### src/rtl/ew_fifo_pkg.sv
// Shared types and helpers for the read side of the RAM-backed synchronous FIFO.
package ew_fifo_pkg;

    localparam int STAGE_DEPTH = 2;

    typedef enum logic [1:0] {
        S_EMPTY = 2'd0,
        S_ONE   = 2'd1,
        S_TWO   = 2'd2
    } stage_state_t;

    // Distance from b forward to a, with pointers carrying one wrap bit above the address.
    function automatic int unsigned ptr_diff(input int unsigned a,
                                             input int unsigned b,
                                             input int unsigned depth);
        return (a + 2 * depth - b) % (2 * depth);
    endfunction

endpackage

### src/rtl/ew_skid_buf2.sv
// Two-entry registered output stage; entry 0 is always the head presented downstream.
module ew_skid_buf2
    import ew_fifo_pkg::*;
#(
    parameter int DATA_WIDTH = 32
) (
    input  logic                  clk,
    input  logic                  rst,
    input  logic                  flush,
    input  logic                  push,
    input  logic [DATA_WIDTH-1:0] push_data,
    input  logic                  pop,
    output logic [DATA_WIDTH-1:0] head_data,
    output logic                  head_valid,
    output logic [1:0]            count
);

    stage_state_t          state_q, state_d;
    logic [DATA_WIDTH-1:0] ent0_p0, ent1_p1;
    logic                  ld0, ld0_from1, ld1;

    always_ff @(posedge clk or posedge rst) begin
        if (rst) begin
            state_q <= S_EMPTY;
        end else begin
            state_q <= state_d;
        end
    end

    always_comb begin
        state_d   = state_q;
        ld0       = 1'b0;
        ld0_from1 = 1'b0;
        ld1       = 1'b0;
        if (flush) begin
            state_d = S_EMPTY;
        end else begin
            case (state_q)
                S_EMPTY: begin
                    if (push) begin
                        state_d = S_ONE;
                        ld0     = 1'b1;
                    end
                end
                S_ONE: begin
                    if (push && pop) begin
                        ld0 = 1'b1;
                    end else if (push) begin
                        state_d = S_TWO;
                        ld1     = 1'b1;
                    end else if (pop) begin
                        state_d = S_EMPTY;
                    end
                end
                // Full: the producer is held off, so only a pop can change anything.
                S_TWO: begin
                    if (pop) begin
                        state_d   = S_ONE;
                        ld0       = 1'b1;
                        ld0_from1 = 1'b1;
                    end
                end
                default: state_d = S_EMPTY;
            endcase
        end
    end

    // Stage boundary: entry registers
    always_ff @(posedge clk or posedge rst) begin
        if (rst) begin
            ent0_p0 <= '0;
            ent1_p1 <= '0;
        end else begin
            if (ld0) ent0_p0 <= ld0_from1 ? ent1_p1 : push_data;
            if (ld1) ent1_p1 <= push_data;
        end
    end

    always_comb begin
        count = 2'd0;
        case (state_q)
            S_ONE:   count = 2'd1;
            S_TWO:   count = 2'd2;
            default: count = 2'd0;
        endcase
    end

    assign head_data  = ent0_p0;
    assign head_valid = (state_q != S_EMPTY);

endmodule

### src/rtl/ew_ram_rd_ctrl.sv
// Read-side controller for the async-read DFF RAM: drains committed words into a
// registered valid/ready stream and returns the read pointer to the write side.
module ew_ram_rd_ctrl
    import ew_fifo_pkg::*;
#(
    parameter int  DATA_WIDTH = 32,
    parameter int  RAM_DEPTH  = 8,
    localparam int ADDR_WIDTH = $clog2(RAM_DEPTH)
) (
    input  logic                  clk,
    input  logic                  rst,
    input  logic [ADDR_WIDTH:0]   wr_ptr,
    input  logic                  flush,
    output logic [ADDR_WIDTH:0]   rd_ptr,
    output logic [ADDR_WIDTH-1:0] ram_rd_addr,
    input  logic [DATA_WIDTH-1:0] ram_rd_data,
    output logic                  m_valid,
    input  logic                  m_ready,
    output logic [DATA_WIDTH-1:0] m_data,
    output logic                  empty,
    output logic [ADDR_WIDTH+1:0] level
);

    localparam int PTR_W = ADDR_WIDTH + 1;
    localparam int LVL_W = ADDR_WIDTH + 2;

    logic       ram_avail;
    logic       fetch;
    logic       pop;
    logic [1:0] stage_cnt;

    assign ram_avail = (rd_ptr != wr_ptr);
    // Fetch is independent of m_ready so the RAM address never depends on the consumer.
    assign fetch     = ram_avail && (stage_cnt != 2'(STAGE_DEPTH)) && !flush;
    assign pop       = m_valid && m_ready;

    // Stage boundary: read pointer
    always_ff @(posedge clk or posedge rst) begin
        if (rst) begin
            rd_ptr <= '0;
        end else if (flush) begin
            rd_ptr <= wr_ptr;
        end else if (fetch) begin
            rd_ptr <= rd_ptr + PTR_W'(1);
        end
    end

    assign ram_rd_addr = rd_ptr[ADDR_WIDTH-1:0];

    ew_skid_buf2 #(
        .DATA_WIDTH (DATA_WIDTH)
    ) u_stage (
        .clk        (clk),
        .rst        (rst),
        .flush      (flush),
        .push       (fetch),
        .push_data  (ram_rd_data),
        .pop        (pop),
        .head_data  (m_data),
        .head_valid (m_valid),
        .count      (stage_cnt)
    );

    assign empty = ~m_valid;
    assign level = LVL_W'(ptr_diff(32'(wr_ptr), 32'(rd_ptr), RAM_DEPTH) + 32'(stage_cnt));

    a_wr_not_overrun: assert property (@(posedge clk) disable iff (rst)
        ptr_diff(32'(wr_ptr), 32'(rd_ptr), RAM_DEPTH) <= RAM_DEPTH);

endmodule

### config.mk
export PLATFORM = ihp-sg13g2
export DESIGN_NAME = ew_ram_rd_ctrl
export DESIGN_NICKNAME = d
export VERILOG_FILES = /design/src/rtl/ew_fifo_pkg.sv /design/src/rtl/ew_skid_buf2.sv /design/src/rtl/ew_ram_rd_ctrl.sv
export SDC_FILE = /design/constraint.sdc
export NUM_CORES = 1
export LEC_CHECK = 0
export BUFFER_PORTS_ARGS = -buffer_cell sg13g2_buf_2
export CAP_MARGIN = 10
export CELL_PAD_IN_SITES_DETAIL_PLACEMENT = 0
export CELL_PAD_IN_SITES_GLOBAL_PLACEMENT = 2
export CORE_AREA = 22 22 147 150
export CTS_CLUSTER_SIZE = 5
export DETAILED_ROUTE_END_ITERATION = 10
export DIE_AREA = 0 0 169 172
export HOLD_SLACK_MARGIN = 0.12
export PLACE_DENSITY = 0.84
export RECOVER_POWER = 25
export SETUP_SLACK_MARGIN = 0.4
export SYNTH_ARGS = -nofsm -noshare
export SYNTH_HDL_FRONTEND = slang
export SYNTH_HIERARCHICAL = 1
export SYNTH_SLANG_ARGS = --single-unit
export TNS_END_PERCENT = 1
### constraint.sdc
create_clock -name clk -period 2.5 [get_ports clk]
set_input_delay 0.25 -clock clk [delete_from_list [all_inputs] [get_ports clk]]
set_output_delay 0.25 -clock clk [all_outputs]
set_load 0.005 [all_outputs]
==> Yosys cells after proc, flatten, opt, wreduce, memory -nomap -nowiden <==
Cells that the tools add are included.
{ "totals": {"regBits": 70, "input_bits": 40, "output_inout_bits": 46} }
{ "classes": {"add_sub_neg": 4, "mux": 21, "n_eq_ne": 8, "n_bitwise": 1, "reduce_logical": 9} }
{ "op_table": {"columns": ["operator", "n"], "rows": [
  ["32-bit 2-to-1 mux", 1],
  ["2-bit 2-to-1 mux", 6],
  ["1-bit 2-to-1 mux", 9],
  ["4-bit by 1-bit adder with 4-bit output (second input constant)", 2],
  ["4-bit 2-to-1 mux", 2],
  ["3-bit by 2-bit != test with 1-bit output (second input constant)", 2],
  ["2-bit case mux with 3 select lines", 1],
  ["4-bit by 2-bit adder with 5-bit output", 1],
  ["1-bit logical AND", 4],
  ["4-bit by 2-bit != test with 1-bit output (second input constant)", 1],
  ["4-bit != test", 1],
  ["2-bit case mux with 2 select lines", 1],
  ["4-bit AND reduction", 1],
  ["2-bit nonzero test", 2],
  ["4-bit subtractor", 1],
  ["3-bit != test (second input constant)", 1],
  ["1-bit case mux with 3 select lines", 1],
  ["2-bit by 1-bit equality test with 1-bit output (second input constant)", 1],
  ["2-bit equality test (second input constant)", 1],
  ["2-bit logical NOT", 1],
  ["2-bit != test (second input constant)", 1],
  ["1-bit logical NOT", 1],
  ["1-bit NOT", 1]
]} }

==> Logic depth before layout (Yosys ltp) <==
Gate-level depths: netlist (run 1).
{ "depth": {"depth_word": 9, "ltp_mapped": 9} }

==> Modules after synthesis <==
Netlist (run 1), hierarchy kept.
{ "by_module_without_submodules": {"columns": ["mod", "n_inst", "seq_area_each_um2", "area_each_um2", "cells_per_inst"], "rows": [
  ["ew_skid_buf2", 1, 3233.3, 5365.1, 192],
  ["ew_ram_rd_ctrl", 1, 196.0, 999.7, 81]
]} }

==> Worst setup path before layout (run 1) <==
No wires, ideal clock.
{ "synth_timing": {"path_type": "register -> register", "from": "register u_stage.state_q[0]", "to": "register u_stage.ent0_p0[0], in the netlist u_stage/head_data[0]", "path_buffers": 1, "required_ns": 2.378, "period_less_slack_ns": 1.529, "stages_incl_launch_ff": 10, "arrival_ns": 1.407, "setup_ns": 0.122, "setup_slack_ns": 0.971, "cell_sequence": "dfrbpq_1 -> nor2b_2 -> inv_1 -> a21oi_1 -> and2_1 -> nor2b_1 -> a22oi_1 -> nor2_2 -> buf_2 -> mux2_1"} }
{ "synth_via": {"elab_chain_cells": 9, "word_cells_on_any_way": 18, "cone_classes": "eq/ne (3); mux (9); reduce/logical (6)"} }
{ "synth_lines": {"columns": ["item", "line", "rtl"], "rows": [
  ["from (decl)", "ew_skid_buf2.sv:18", "stage_state_t state_q, state_d;"],
  ["from (signal assigned)", "ew_skid_buf2.sv:26", "state_q <= state_d;"],
  ["2-bit equality test or 2-bit by 1-bit equality test with 1-bit output (tied branches)", "ew_skid_buf2.sv:81", "case (state_q)"],
  ["2-bit case mux with 2 select lines *", "ew_skid_buf2.sv:81", null],
  ["net stage_cnt[0]", "ew_ram_rd_ctrl.sv:30", "logic [1:0] stage_cnt;"],
  ["2-bit != test *", "ew_ram_rd_ctrl.sv:34", "assign fetch = ram_avail && (stage_cnt != 2'(STAGE_DEPTH)) && !flush;"],
  ["1-bit logical AND * (2 in a row)", "ew_ram_rd_ctrl.sv:34", null],
  ["net fetch", "ew_ram_rd_ctrl.sv:28", "logic fetch;"],
  ["1-bit logical AND", "ew_skid_buf2.sv:46", "if (push && pop) begin"],
  ["1-bit 2-to-1 mux", "ew_skid_buf2.sv:46", null],
  ["1-bit case mux with 3 select lines *", "ew_skid_buf2.sv:38", "case (state_q)"],
  ["1-bit 2-to-1 mux *", "ew_skid_buf2.sv:35", "if (flush) begin"],
  ["to (signal assigned)", "ew_skid_buf2.sv:74", "if (ld0) ent0_p0 <= ld0_from1 ? ent1_p1 : push_data;"],
  ["to (decl)", "ew_skid_buf2.sv:19", "logic [DATA_WIDTH-1:0] ent0_p0, ent1_p1;"]
]} }
The timed path passes the listed nets; every way through them passes the cells marked *.
A chain may end at the register's enable or synchronous reset.

==> Worst setup path in the final report (run 1) <==
{ "layout_timing": {"from": "register u_stage.state_q[0]", "to": "register u_stage.ent0_p0[7], in the netlist u_stage/head_data[7]"} }
The elaborated chain is that of the path after synthesis.

==> flow_summary.toml, run 1 <==
[routing]
wl_metal4_um = 64
drc = 0
route.metal3.wl_um = 5160
routed-via-count = 2432
route.final.wire_length_um = 11700
drtIter0Drc = 105
first_pass_iters = 4
ant_nets = 0
viasPerCell = 5.70
metal2Wirelength_um = 6490
post_drt_wl_per_cell_um = 27.4

[placed_design]
dp_cells = 369
hpwl_um = 8990
place_area_um2 = 7110
globalplace.congestion = 0.517
portBuffers = 85

[timing]
tns_ps = 0
rsz0062_at_grt = "no"
hold_violations = 0
skew_ps = 2.86
setup-violations-final = 0
drv_fanout = 1
period_share_pct = 75.9
period_needed_ps = 1900
slew_headroom_pct = 85.8
max_slew.worst_pin.slew_ps = 355
fmax_ghz = 0.527
finalMaxSlewViolations = 0

[synth]
synth_fp_nets = 313
yosys_warnings = 4
synth.distinct_cells = 33
yosysSeqAreaShare_pct = 53.9
synth_area_leaders = "dfrbpq_1 54%, mux2_1 27%, xnor2_1 2.5%"
synth_top_area_cell = "dfrbpq_1"
postSynthCellCount = 273
synth_ff_type = "dfrbpq_1"
ys_seq_elements = 70
syn_area_per_cell_um2 = 23.3
synth_area_um2 = 6360
synth_top_area_share_pct = 53.9

[worst_hold_path]
hold_depth = 2
holdPathEnd = "u_stage/ent1_p1[13]$_DFFE_PP0P_"
holdCritPathClass = "in2reg"
hold_start = "ram_rd_data[13]"

[power]
p_total_mw = 3.81
ir_drop_v = 0.00490
p_per_area_nw_per_um2 = 473
p_leak_nw = 529

[floorplan]
initial_utilization_pct = 40.9
num_tap_cells = 0
die_area_um2 = 29100
die-width_um = 169
io_pins = 86
die_h_um = 172
core_area_um2 = 15600
rows = 33

[setup_path]
crit_path_max_fanout = 8
r2r_start = "u_stage/state_q[0]$_DFFE_PP0P_"
crit_chain = "nor2b_2 -> inv_1 -> a21oi_1 -> and2_1 -> nor2b_1 -> a22oi_1 -> nor2_2 -> buf_1 -> mux2_1"
worstPathArrival_ps = 2110
setup.worst_path.start = "u_stage/state_q[0]$_DFFE_PP0P_"
start_kind = "flip-flop"
r2r-end = "u_stage/head_data[7]$_DFFE_PP0P_"
r2r_slack_ps = 600
slowest_stage = "buf_1"
max_stage_delay_ps = 270
cp_num_buf_inv = 2
worst-path-stages = 9
crit_family = "simple AND/OR/NAND/NOR gates"
r2r_cells = 9
worstPathRequired_ps = 2710
critPathCaptureType = "flip-flop"
crit_type = "reg2reg"

[global_route]
antenna_found_initial = 0
grt_max_degree = 17
grt_overflow = 0
grtUsageTotal_pct = 5.52
grt_pass1_vias = 2632
grt_pass1_wl_um = 17600

[run_status]
status = "complete, but fails checks"
violations = "max-fanout violations"

[clocking]
tritoncts = "done"
cts_resized = 0
clk_pin_slew_ps = 30
cts_root_buf = "buf_4"
cts_buffers = 17
clk_latency_ps = 330
clk_path_buf_depth = 2
clkSinkCount = 70
htreeDepth = 4

[job]
cap_violations = 0

[finish]
final_nets = 459
stdcell_area_um2 = 8060
drive_gt1_share_pct = 26.7
instances_no_fill = 427
synthToLayoutAreaGrowth_pct = 26.6
fin_util_pct = 51.7
diodes = 0
## Yosys cell counts (3+ instances only)
cell      number
nor2b_1        5
a21oi_1        5
buf_2          4
dfrbpq_1      70
nand3_1        6
o21ai_1        8
buf_1          4
nand2_1        7
inv_1          7
mux2_1        95
buf_8          6
nand2b_1       6
nand4_1        6
and2_1         4
xor2_1         3
xnor2_1       11
## routing by layer
metal	vias up	share of wire, %	global-route usage (%)
Metal5	-	0	0
Metal3	17	44	8.81
Metal4	0	0.55	0
Metal2	1088	55	13.9
Metal1	1327	-	-
## state kept, by name, indices dropped and copies added, names as in the netlist
name	cells
rd_ptr	4
u_stage/ent1_p1	32
u_stage/head_data	32
u_stage/state_q	2
## where the power goes
group,switching (mW),internal [mW]
Combinational,0.256,0.469
Sequential,0.156,2.13
Clock,0.307,0.494
Total,0.719,3.09
## cell type report
class                           instances  area (um2)
Fill cell                             859        7510
Sequential cell                        70        3430
Multi-Input combinational cell        181        2680
Timing Repair Buffer                  142        1470
Clock buffer                           17         392
Clock inverter                         10        54.4
Inverter                                7        38.1
## what timing repair did
action,in CTS,in global routing
hold buffers,14,17
setup buffers,0,0
hold endpoints to repair,15,17
## per-stage QoR
stage / hold slack, ps / setup slack (ps)
6_report: 135 / 603
5_1_grt: 121 / 411
4_1_cts: 120 / 581
3_5_place_dp: 309 / 590
3_3_place_gp: 308 / 652
2_1_floorplan: 299 / 888
## cell usage in the layout (no fill, tap or decap), types with 3 or more instances in the layout
| cell type | n |
|---|---|
| nand2_1 | 7 |
| and2_1 | 4 |
| nor2b_1 | 5 |
| nand2b_1 | 6 |
| buf_8 | 16 |
| buf_1 | 26 |
| a21oi_1 | 5 |
| buf_2 | 85 |
| nand4_1 | 6 |
| o21ai_1 | 8 |
| dfrbpq_1 | 70 |
| dlygate4sd3_1 | 31 |
| nand3_1 | 6 |
| xnor2_1 | 11 |
| inv_1 | 17 |
| mux2_1 | 95 |
| xor2_1 | 3 |
## logic make-up (layout without fill, tap and decap cells)
logic type	after synthesis	in the layout	synth area share (%)
multiplexers	97	97	27.7
buffers and inverters	22	176	4.08
AND/OR/NAND/NOR	52	52	8.27
AO/OA/AOI/OAI	18	18	2.88
XOR/XNOR	14	14	3.19
flip-flops	70	70	53.9
## worst max-delay path by stage
stage,slack (ps),end
3_3_place_gp,650,u_stage/head_data[8]$_DFFE_PP0P_
6_report,600,u_stage/head_data[7]$_DFFE_PP0P_
2_1_floorplan,890,u_stage/ent1_p1[0]$_DFFE_PP0P_
4_1_cts,580,u_stage/head_data[5]$_DFFE_PP0P_
5_1_grt,410,u_stage/head_data[7]$_DFFE_PP0P_
3_5_place_dp,590,u_stage/head_data[9]$_DFFE_PP0P_
Note: power is estimated with default switching activity, not from simulation.
==> run 2, diff against run 1 <==
--- a/config.mk
+++ b/config.mk
@@ -9,12 +9,12 @@
 export CAP_MARGIN = 10
 export CELL_PAD_IN_SITES_DETAIL_PLACEMENT = 0
 export CELL_PAD_IN_SITES_GLOBAL_PLACEMENT = 2
-export CORE_AREA = 22 22 147 150
+export CORE_AREA = 22 22 151 154
 export CTS_CLUSTER_SIZE = 5
 export DETAILED_ROUTE_END_ITERATION = 10
-export DIE_AREA = 0 0 169 172
+export DIE_AREA = 0 0 173 176
 export HOLD_SLACK_MARGIN = 0.12
-export PLACE_DENSITY = 0.84
+export PLACE_DENSITY = 0.79
 export RECOVER_POWER = 25
 export SETUP_SLACK_MARGIN = 0.4
 export SYNTH_ARGS = -nofsm -noshare
==> constraint.sdc (replaced) <==
create_clock -name clk -period 1.85 [get_ports clk]
set_input_delay 0.185 -clock clk [delete_from_list [all_inputs] [get_ports clk]]
set_output_delay 0.185 -clock clk [all_outputs]
set_load 0.005 [all_outputs]
==> flow_summary.toml, run 2 (synthesis gave the netlist of run 1 again) <==
[finish]
synthToLayoutAreaGrowth_pct = 30.7
n_fill_cell = 935
drive_gt1_share_pct = 23.9
final_cell_mix = "95 x mux2_1, 69 x buf_2, 67 x dfrbpq_1"
multi_input_area_um2 = 2680
diodes = 0
layout_commonest_cell = "mux2_1"
regArea_um2 = 3430
final_nets = 480

[run_status]
status = "complete, but fails checks"
violations = "max-fanout violations"

[setup_path]
worstPathRequired_ps = 1660
max_stage_delay_ps = 190
critPathCaptureType = "output pin"
path_common_cell = "buf_2"
crit_type = "reg2out"
start_kind = "flip-flop"
worstPathArrival_ps = 1460
slowest_stage = "dfrbpq_2"
crit_chain = "nor2b_2 -> buf_8 -> and2_1 -> o21ai_1 -> nand4_1 -> buf_2 -> and4_1 -> nor4_2 -> buf_2"
crit_path_max_fanout = 5

[timing]
finalMaxSlewViolations = 0
drv_fanout = 1
period_needed_ps = 1650
rsz0062_at_grt = "yes"
hold_violations = 0
fmax_ghz = 0.608
hold_ws_ps = 163
setup-violations-final = 0
period_share_pct = 89.0
skew_ps = 4.27
slew_headroom_pct = 90.1
tns_ps = 0
max_slew.worst_pin.slew_ps = 247

[power]
ir_drop_v = 0.00693
clkPwrFrac_pct = 21.0
p_seq_share_pct = 59.8
power_frac_comb_pct = 19.2
p_leak_nw = 574
power_switching_mw = 0.971
p_per_area_nw_per_um2 = 619
p_int_mw = 4.18
swShare_pct = 18.9

[routing]
post_drt_wl_per_cell_um = 27.1
first_pass_iters = 4
ant_nets = 0
routed-via-count = 2496
drc = 0
viasPerCell = 5.57
route.final.wire_length_um = 12100
drtIter0Drc = 74

[placed_design]
portBuffers = 85
hpwl_um = 9320
globalplace.congestion = 0.533

[job]
cap_violations = 0

[global_route]
grt_pass1_wl_um = 19300
grt_overflow = 0
grt_max_degree = 17
grt_pass1_vias = 2848
antenna_found_initial = 0
grtUsageTotal_pct = 5.71

[floorplan]
num_tap_cells = 0
io_pins = 86
core_area_um2 = 16500
rows = 34
die_area_um2 = 30400
die_h_um = 176
initial_utilization_pct = 38.5
die-width_um = 173

[clocking]
tritoncts = "done"
clkSinkCount = 70
clk_pin_slew_ps = 30
cts_root_buf = "buf_4"
clk_path_buf_depth = 2
clk_latency_ps = 330
cts_buffers = 17
htreeDepth = 4

[worst_hold_path]
holdCritPathClass = "in2reg"
## run 2: cell count changes in the layout (fill, tap and decap cells not counted), moves of 3 or more
cell,previous run,this run
dfrbpq_2,0,3
buf_1,26,52
dlygate4sd3_1,31,38
dfrbpq_1,70,67
buf_8,16,20
buf_2,85,69
## run 2: repair_timing
action	4_1_cts	5_1_grt
endpoints found under the setup margin	66	66
resized for setup	8	2
pin swaps	5	2
endpoints found under the hold margin	38	1
setup buffers	8	1
hold buffers	37	1
## run 2: worst max-delay path: cells and delay by family, from the launching register on
kind	cells	cell delay [ps]
simple gates	5	540
buf+inv	3	300
flops	1	190
compound gates	1	110
## run 2: through the flow
| step | power, mW | setup WS [ps] | area (um2) | std cells | utilization (%) |
|---|---|---|---|---|---|
| after detailed placement | 4.08 | 155 | 7200 | 374 | 43.6 |
| after global routing | 5.41 | 67.4 | 8320 | 448 | 50.3 |
| final | 5.15 | 204 | 8320 | 448 | 50.3 |
| after floorplan | 3.63 | 321 | 6370 | 273 | - |
| after global placement | 4.06 | 205 | 7200 | 374 | 43.6 |
| after CTS | 5.25 | 170 | 8340 | 446 | 50.4 |
## run 2: layer usage
layer   GRT usage [%]  vias to the layer above  routed length, um
Metal3           9.54                       21               5570
Metal5              0                        -                  0
Metal2           13.8                     1102               6480
Metal1              -                     1373                  -
Metal4              0                        0                 67
## run 2: power groups by stage
stage / sequential [mW] / clock [mW] / combinational, mW
after floorplan: 3.05 / 0 / 0.574
after global placement: 3.10 / 0 / 0.969
after detailed placement: 3.11 / 0 / 0.972
after CTS: 3.09 / 1.11 / 1.05
after global routing: 3.13 / 1.17 / 1.10
final: 3.08 / 1.08 / 0.989
## run 2: final timing paths
path	endpoint	slack (ps)	cells past startpoint	start
setup / recovery	level[3]	200	9	u_stage/state_q[0]$_DFFE_PP0P_
hold / removal	u_stage/state_q[1]$_DFFE_PP0P_	160	3	m_ready
setup reg to reg	u_stage/head_data[31]$_DFFE_PP0P_	250	10	u_stage/state_q[0]$_DFFE_PP0P_
hold reg to reg	u_stage/head_data[23]$_DFFE_PP0P_	310	1	u_stage/head_data[23]$_DFFE_PP0P_
max in group asynchronous	u_stage/ent1_p1[22]$_DFFE_PP0P_	740	5	rst
min in group asynchronous	rd_ptr[2]$_DFFE_PP0P_	540	3	rst
## run 2: layout make-up
class                      instances  share of cell area (%)
clock buffer                      17                    4.71
clock inverter                    10                   0.654
inverter                           7                   0.458
multi-input combinational        181                    32.2
sequential                        70                    41.3
timing repair buffer             163                    20.7
==> run 3, diff against run 2 <==
--- a/config.mk
+++ b/config.mk
@@ -5,7 +5,7 @@
 export SDC_FILE = /design/constraint.sdc
 export NUM_CORES = 1
 export LEC_CHECK = 0
-export BUFFER_PORTS_ARGS = -buffer_cell sg13g2_buf_2
+export BUFFER_PORTS_ARGS = -buffer_cell sg13g2_buf_1
 export CAP_MARGIN = 10
 export CELL_PAD_IN_SITES_DETAIL_PLACEMENT = 0
 export CELL_PAD_IN_SITES_GLOBAL_PLACEMENT = 2
==> flow_summary.toml, run 3 (synthesis gave the netlist of run 1 again) <==
[routing]
metal2Wirelength_um = 6430
post_drt_wl_per_cell_um = 26.6
viasPerCell = 5.71
first_pass_iters = 4
ant_nets = 0
drtIter0Drc = 113
routed-via-count = 2576
drc = 0
route.metal3.wl_um = 5520
route.final.wire_length_um = 12000
wl_metal4_um = 59

[floorplan]
core_area_um2 = 16500
rows = 34
die_h_um = 176
initial_utilization_pct = 38.5
io_pins = 86
num_tap_cells = 0
die_area_um2 = 30400
die-width_um = 173

[setup_path]
worstPathArrival_ps = 1850
start_kind = "flip-flop"
r2r_slack_ps = 210
worstPathRequired_ps = 2060
crit_type = "reg2reg"
crit_path_max_fanout = 8
critPathCaptureType = "flip-flop"

[worst_hold_path]
holdCritPathClass = "in2reg"

[power]
p_per_area_nw_per_um2 = 623
ir_drop_v = 0.00494
p_total_mw = 5.12
p_leak_nw = 579

[job]
cap_violations = 0

[clocking]
clk_path_buf_depth = 2
cts_buffers = 17
clk_latency_ps = 330
tritoncts = "done"
clkSinkCount = 70
clk_pin_slew_ps = 30
cts_root_buf = "buf_4"
htreeDepth = 4

[finish]
layout_commonest_cell = "buf_1"
diodes = 0
final_cell_mix = "115 x buf_1, 95 x mux2_1, 67 x dfrbpq_1"
drive_gt1_share_pct = 11.1
n_fill_cell = 930
final_nets = 483
synthToLayoutAreaGrowth_pct = 29.1

[timing]
tns_ps = 0
setup-violations-final = 0
period_share_pct = 88.6
finalMaxSlewViolations = 0
hold_violations = 0
hold_ws_ps = 165
drv_fanout = 1
slew_headroom_pct = 88.9
rsz0062_at_grt = "yes"
period_needed_ps = 1640
max_slew.worst_pin.slew_ps = 278
fmax_ghz = 0.610
skew_ps = 4.47

[global_route]
grt_pass1_vias = 2825
grt_overflow = 0
antenna_found_initial = 0
grt_max_degree = 17
grt_pass1_wl_um = 19000
grtUsageTotal_pct = 5.58

[run_status]
status = "complete, but fails checks"
violations = "max-fanout violations"

[placed_design]
globalplace.congestion = 0.533
hpwl_um = 9140
portBuffers = 85
-- run 3: cell count changes in the layout (fill, tap and decap cells not counted), sizes merged --
| cell | previous run | this run |
|---|---|---|
| buf | 142 | 147 |
| dlygate4sd3 | 38 | 36 |
-- run 3: final timing paths --
check | start | to | cells after the start
max reg2reg | u_stage/state_q[0]$_DFFE_PP0P_ | u_stage/head_data[21]$_DFFE_PP0P_ | 10
min reg2reg | u_stage/head_data[22]$_DFFE_PP0P_ | u_stage/head_data[22]$_DFFE_PP0P_ | 1
min | flush | u_stage/state_q[0]$_DFFE_PP0P_ | 3
min in group asynchronous | rst | u_stage/ent1_p1[29]$_DFFE_PP0P_ | 3
max in group asynchronous | rst | u_stage/head_data[4]$_DFFE_PP0P_ | 5
max | u_stage/state_q[0]$_DFFE_PP0P_ | u_stage/head_data[21]$_DFFE_PP0P_ | 10
-- run 3: power breakdown --
part / switching, mW / internal (mW)
sequential: 0.193 / 2.88
clock: 0.418 / 0.667
combinational: 0.363 / 0.604
-- run 3: what timing repair did --
action,4_1_cts,5_1_grt
hold endpoints to repair,36,0
setup endpoints to repair,66,68
pin swaps,7,3
hold buffers,36,0
resized for setup,13,2
setup buffers,10,4
-- run 3: final cells by class --
| class | count | area [um2] | share of cell area (%) |
|---|---|---|---|
| Sequential cell | 70 | 3430 | 41.8 |
| Multi-Input combinational cell | 181 | 2680 | 32.7 |
| Timing Repair Buffer | 166 | 1610 | 19.6 |
| Clock buffer | 17 | 392 | 4.77 |
| Clock inverter | 10 | 54.4 | 0.663 |
| Inverter | 7 | 38.1 | 0.464 |
-- run 3: worst max-delay path, stage by stage, from the launching register on --
cell and delay (ps):
dfrbpq_2 190, nor2b_2 130, inv_1 50, a21oi_1 150, and2_2 200, nor2b_1 150, a22oi_1 100, nor2_2 70
buf_4 140, buf_2 160, mux2_1 190
-- run 3: per-stage QoR --
stage,util (%),cells,setup slack [ps],area (um2)
final,49.7,451,210,8220
after global routing,49.7,451,70.8,8220
after CTS,49.5,447,214,8180
after detailed placement,42.5,374,165,7030
after global placement,42.5,374,161,7030
after floorplan,-,273,321,6370
-- run 3: routing by layer --
metal	part of all wire, %	GRT usage [%]	vias to the layer above
Metal1	-	-	1386
Metal4	0.49	0	0
Metal2	54	13.8	1176
Metal3	46	9.12	14
Metal5	0	0	-
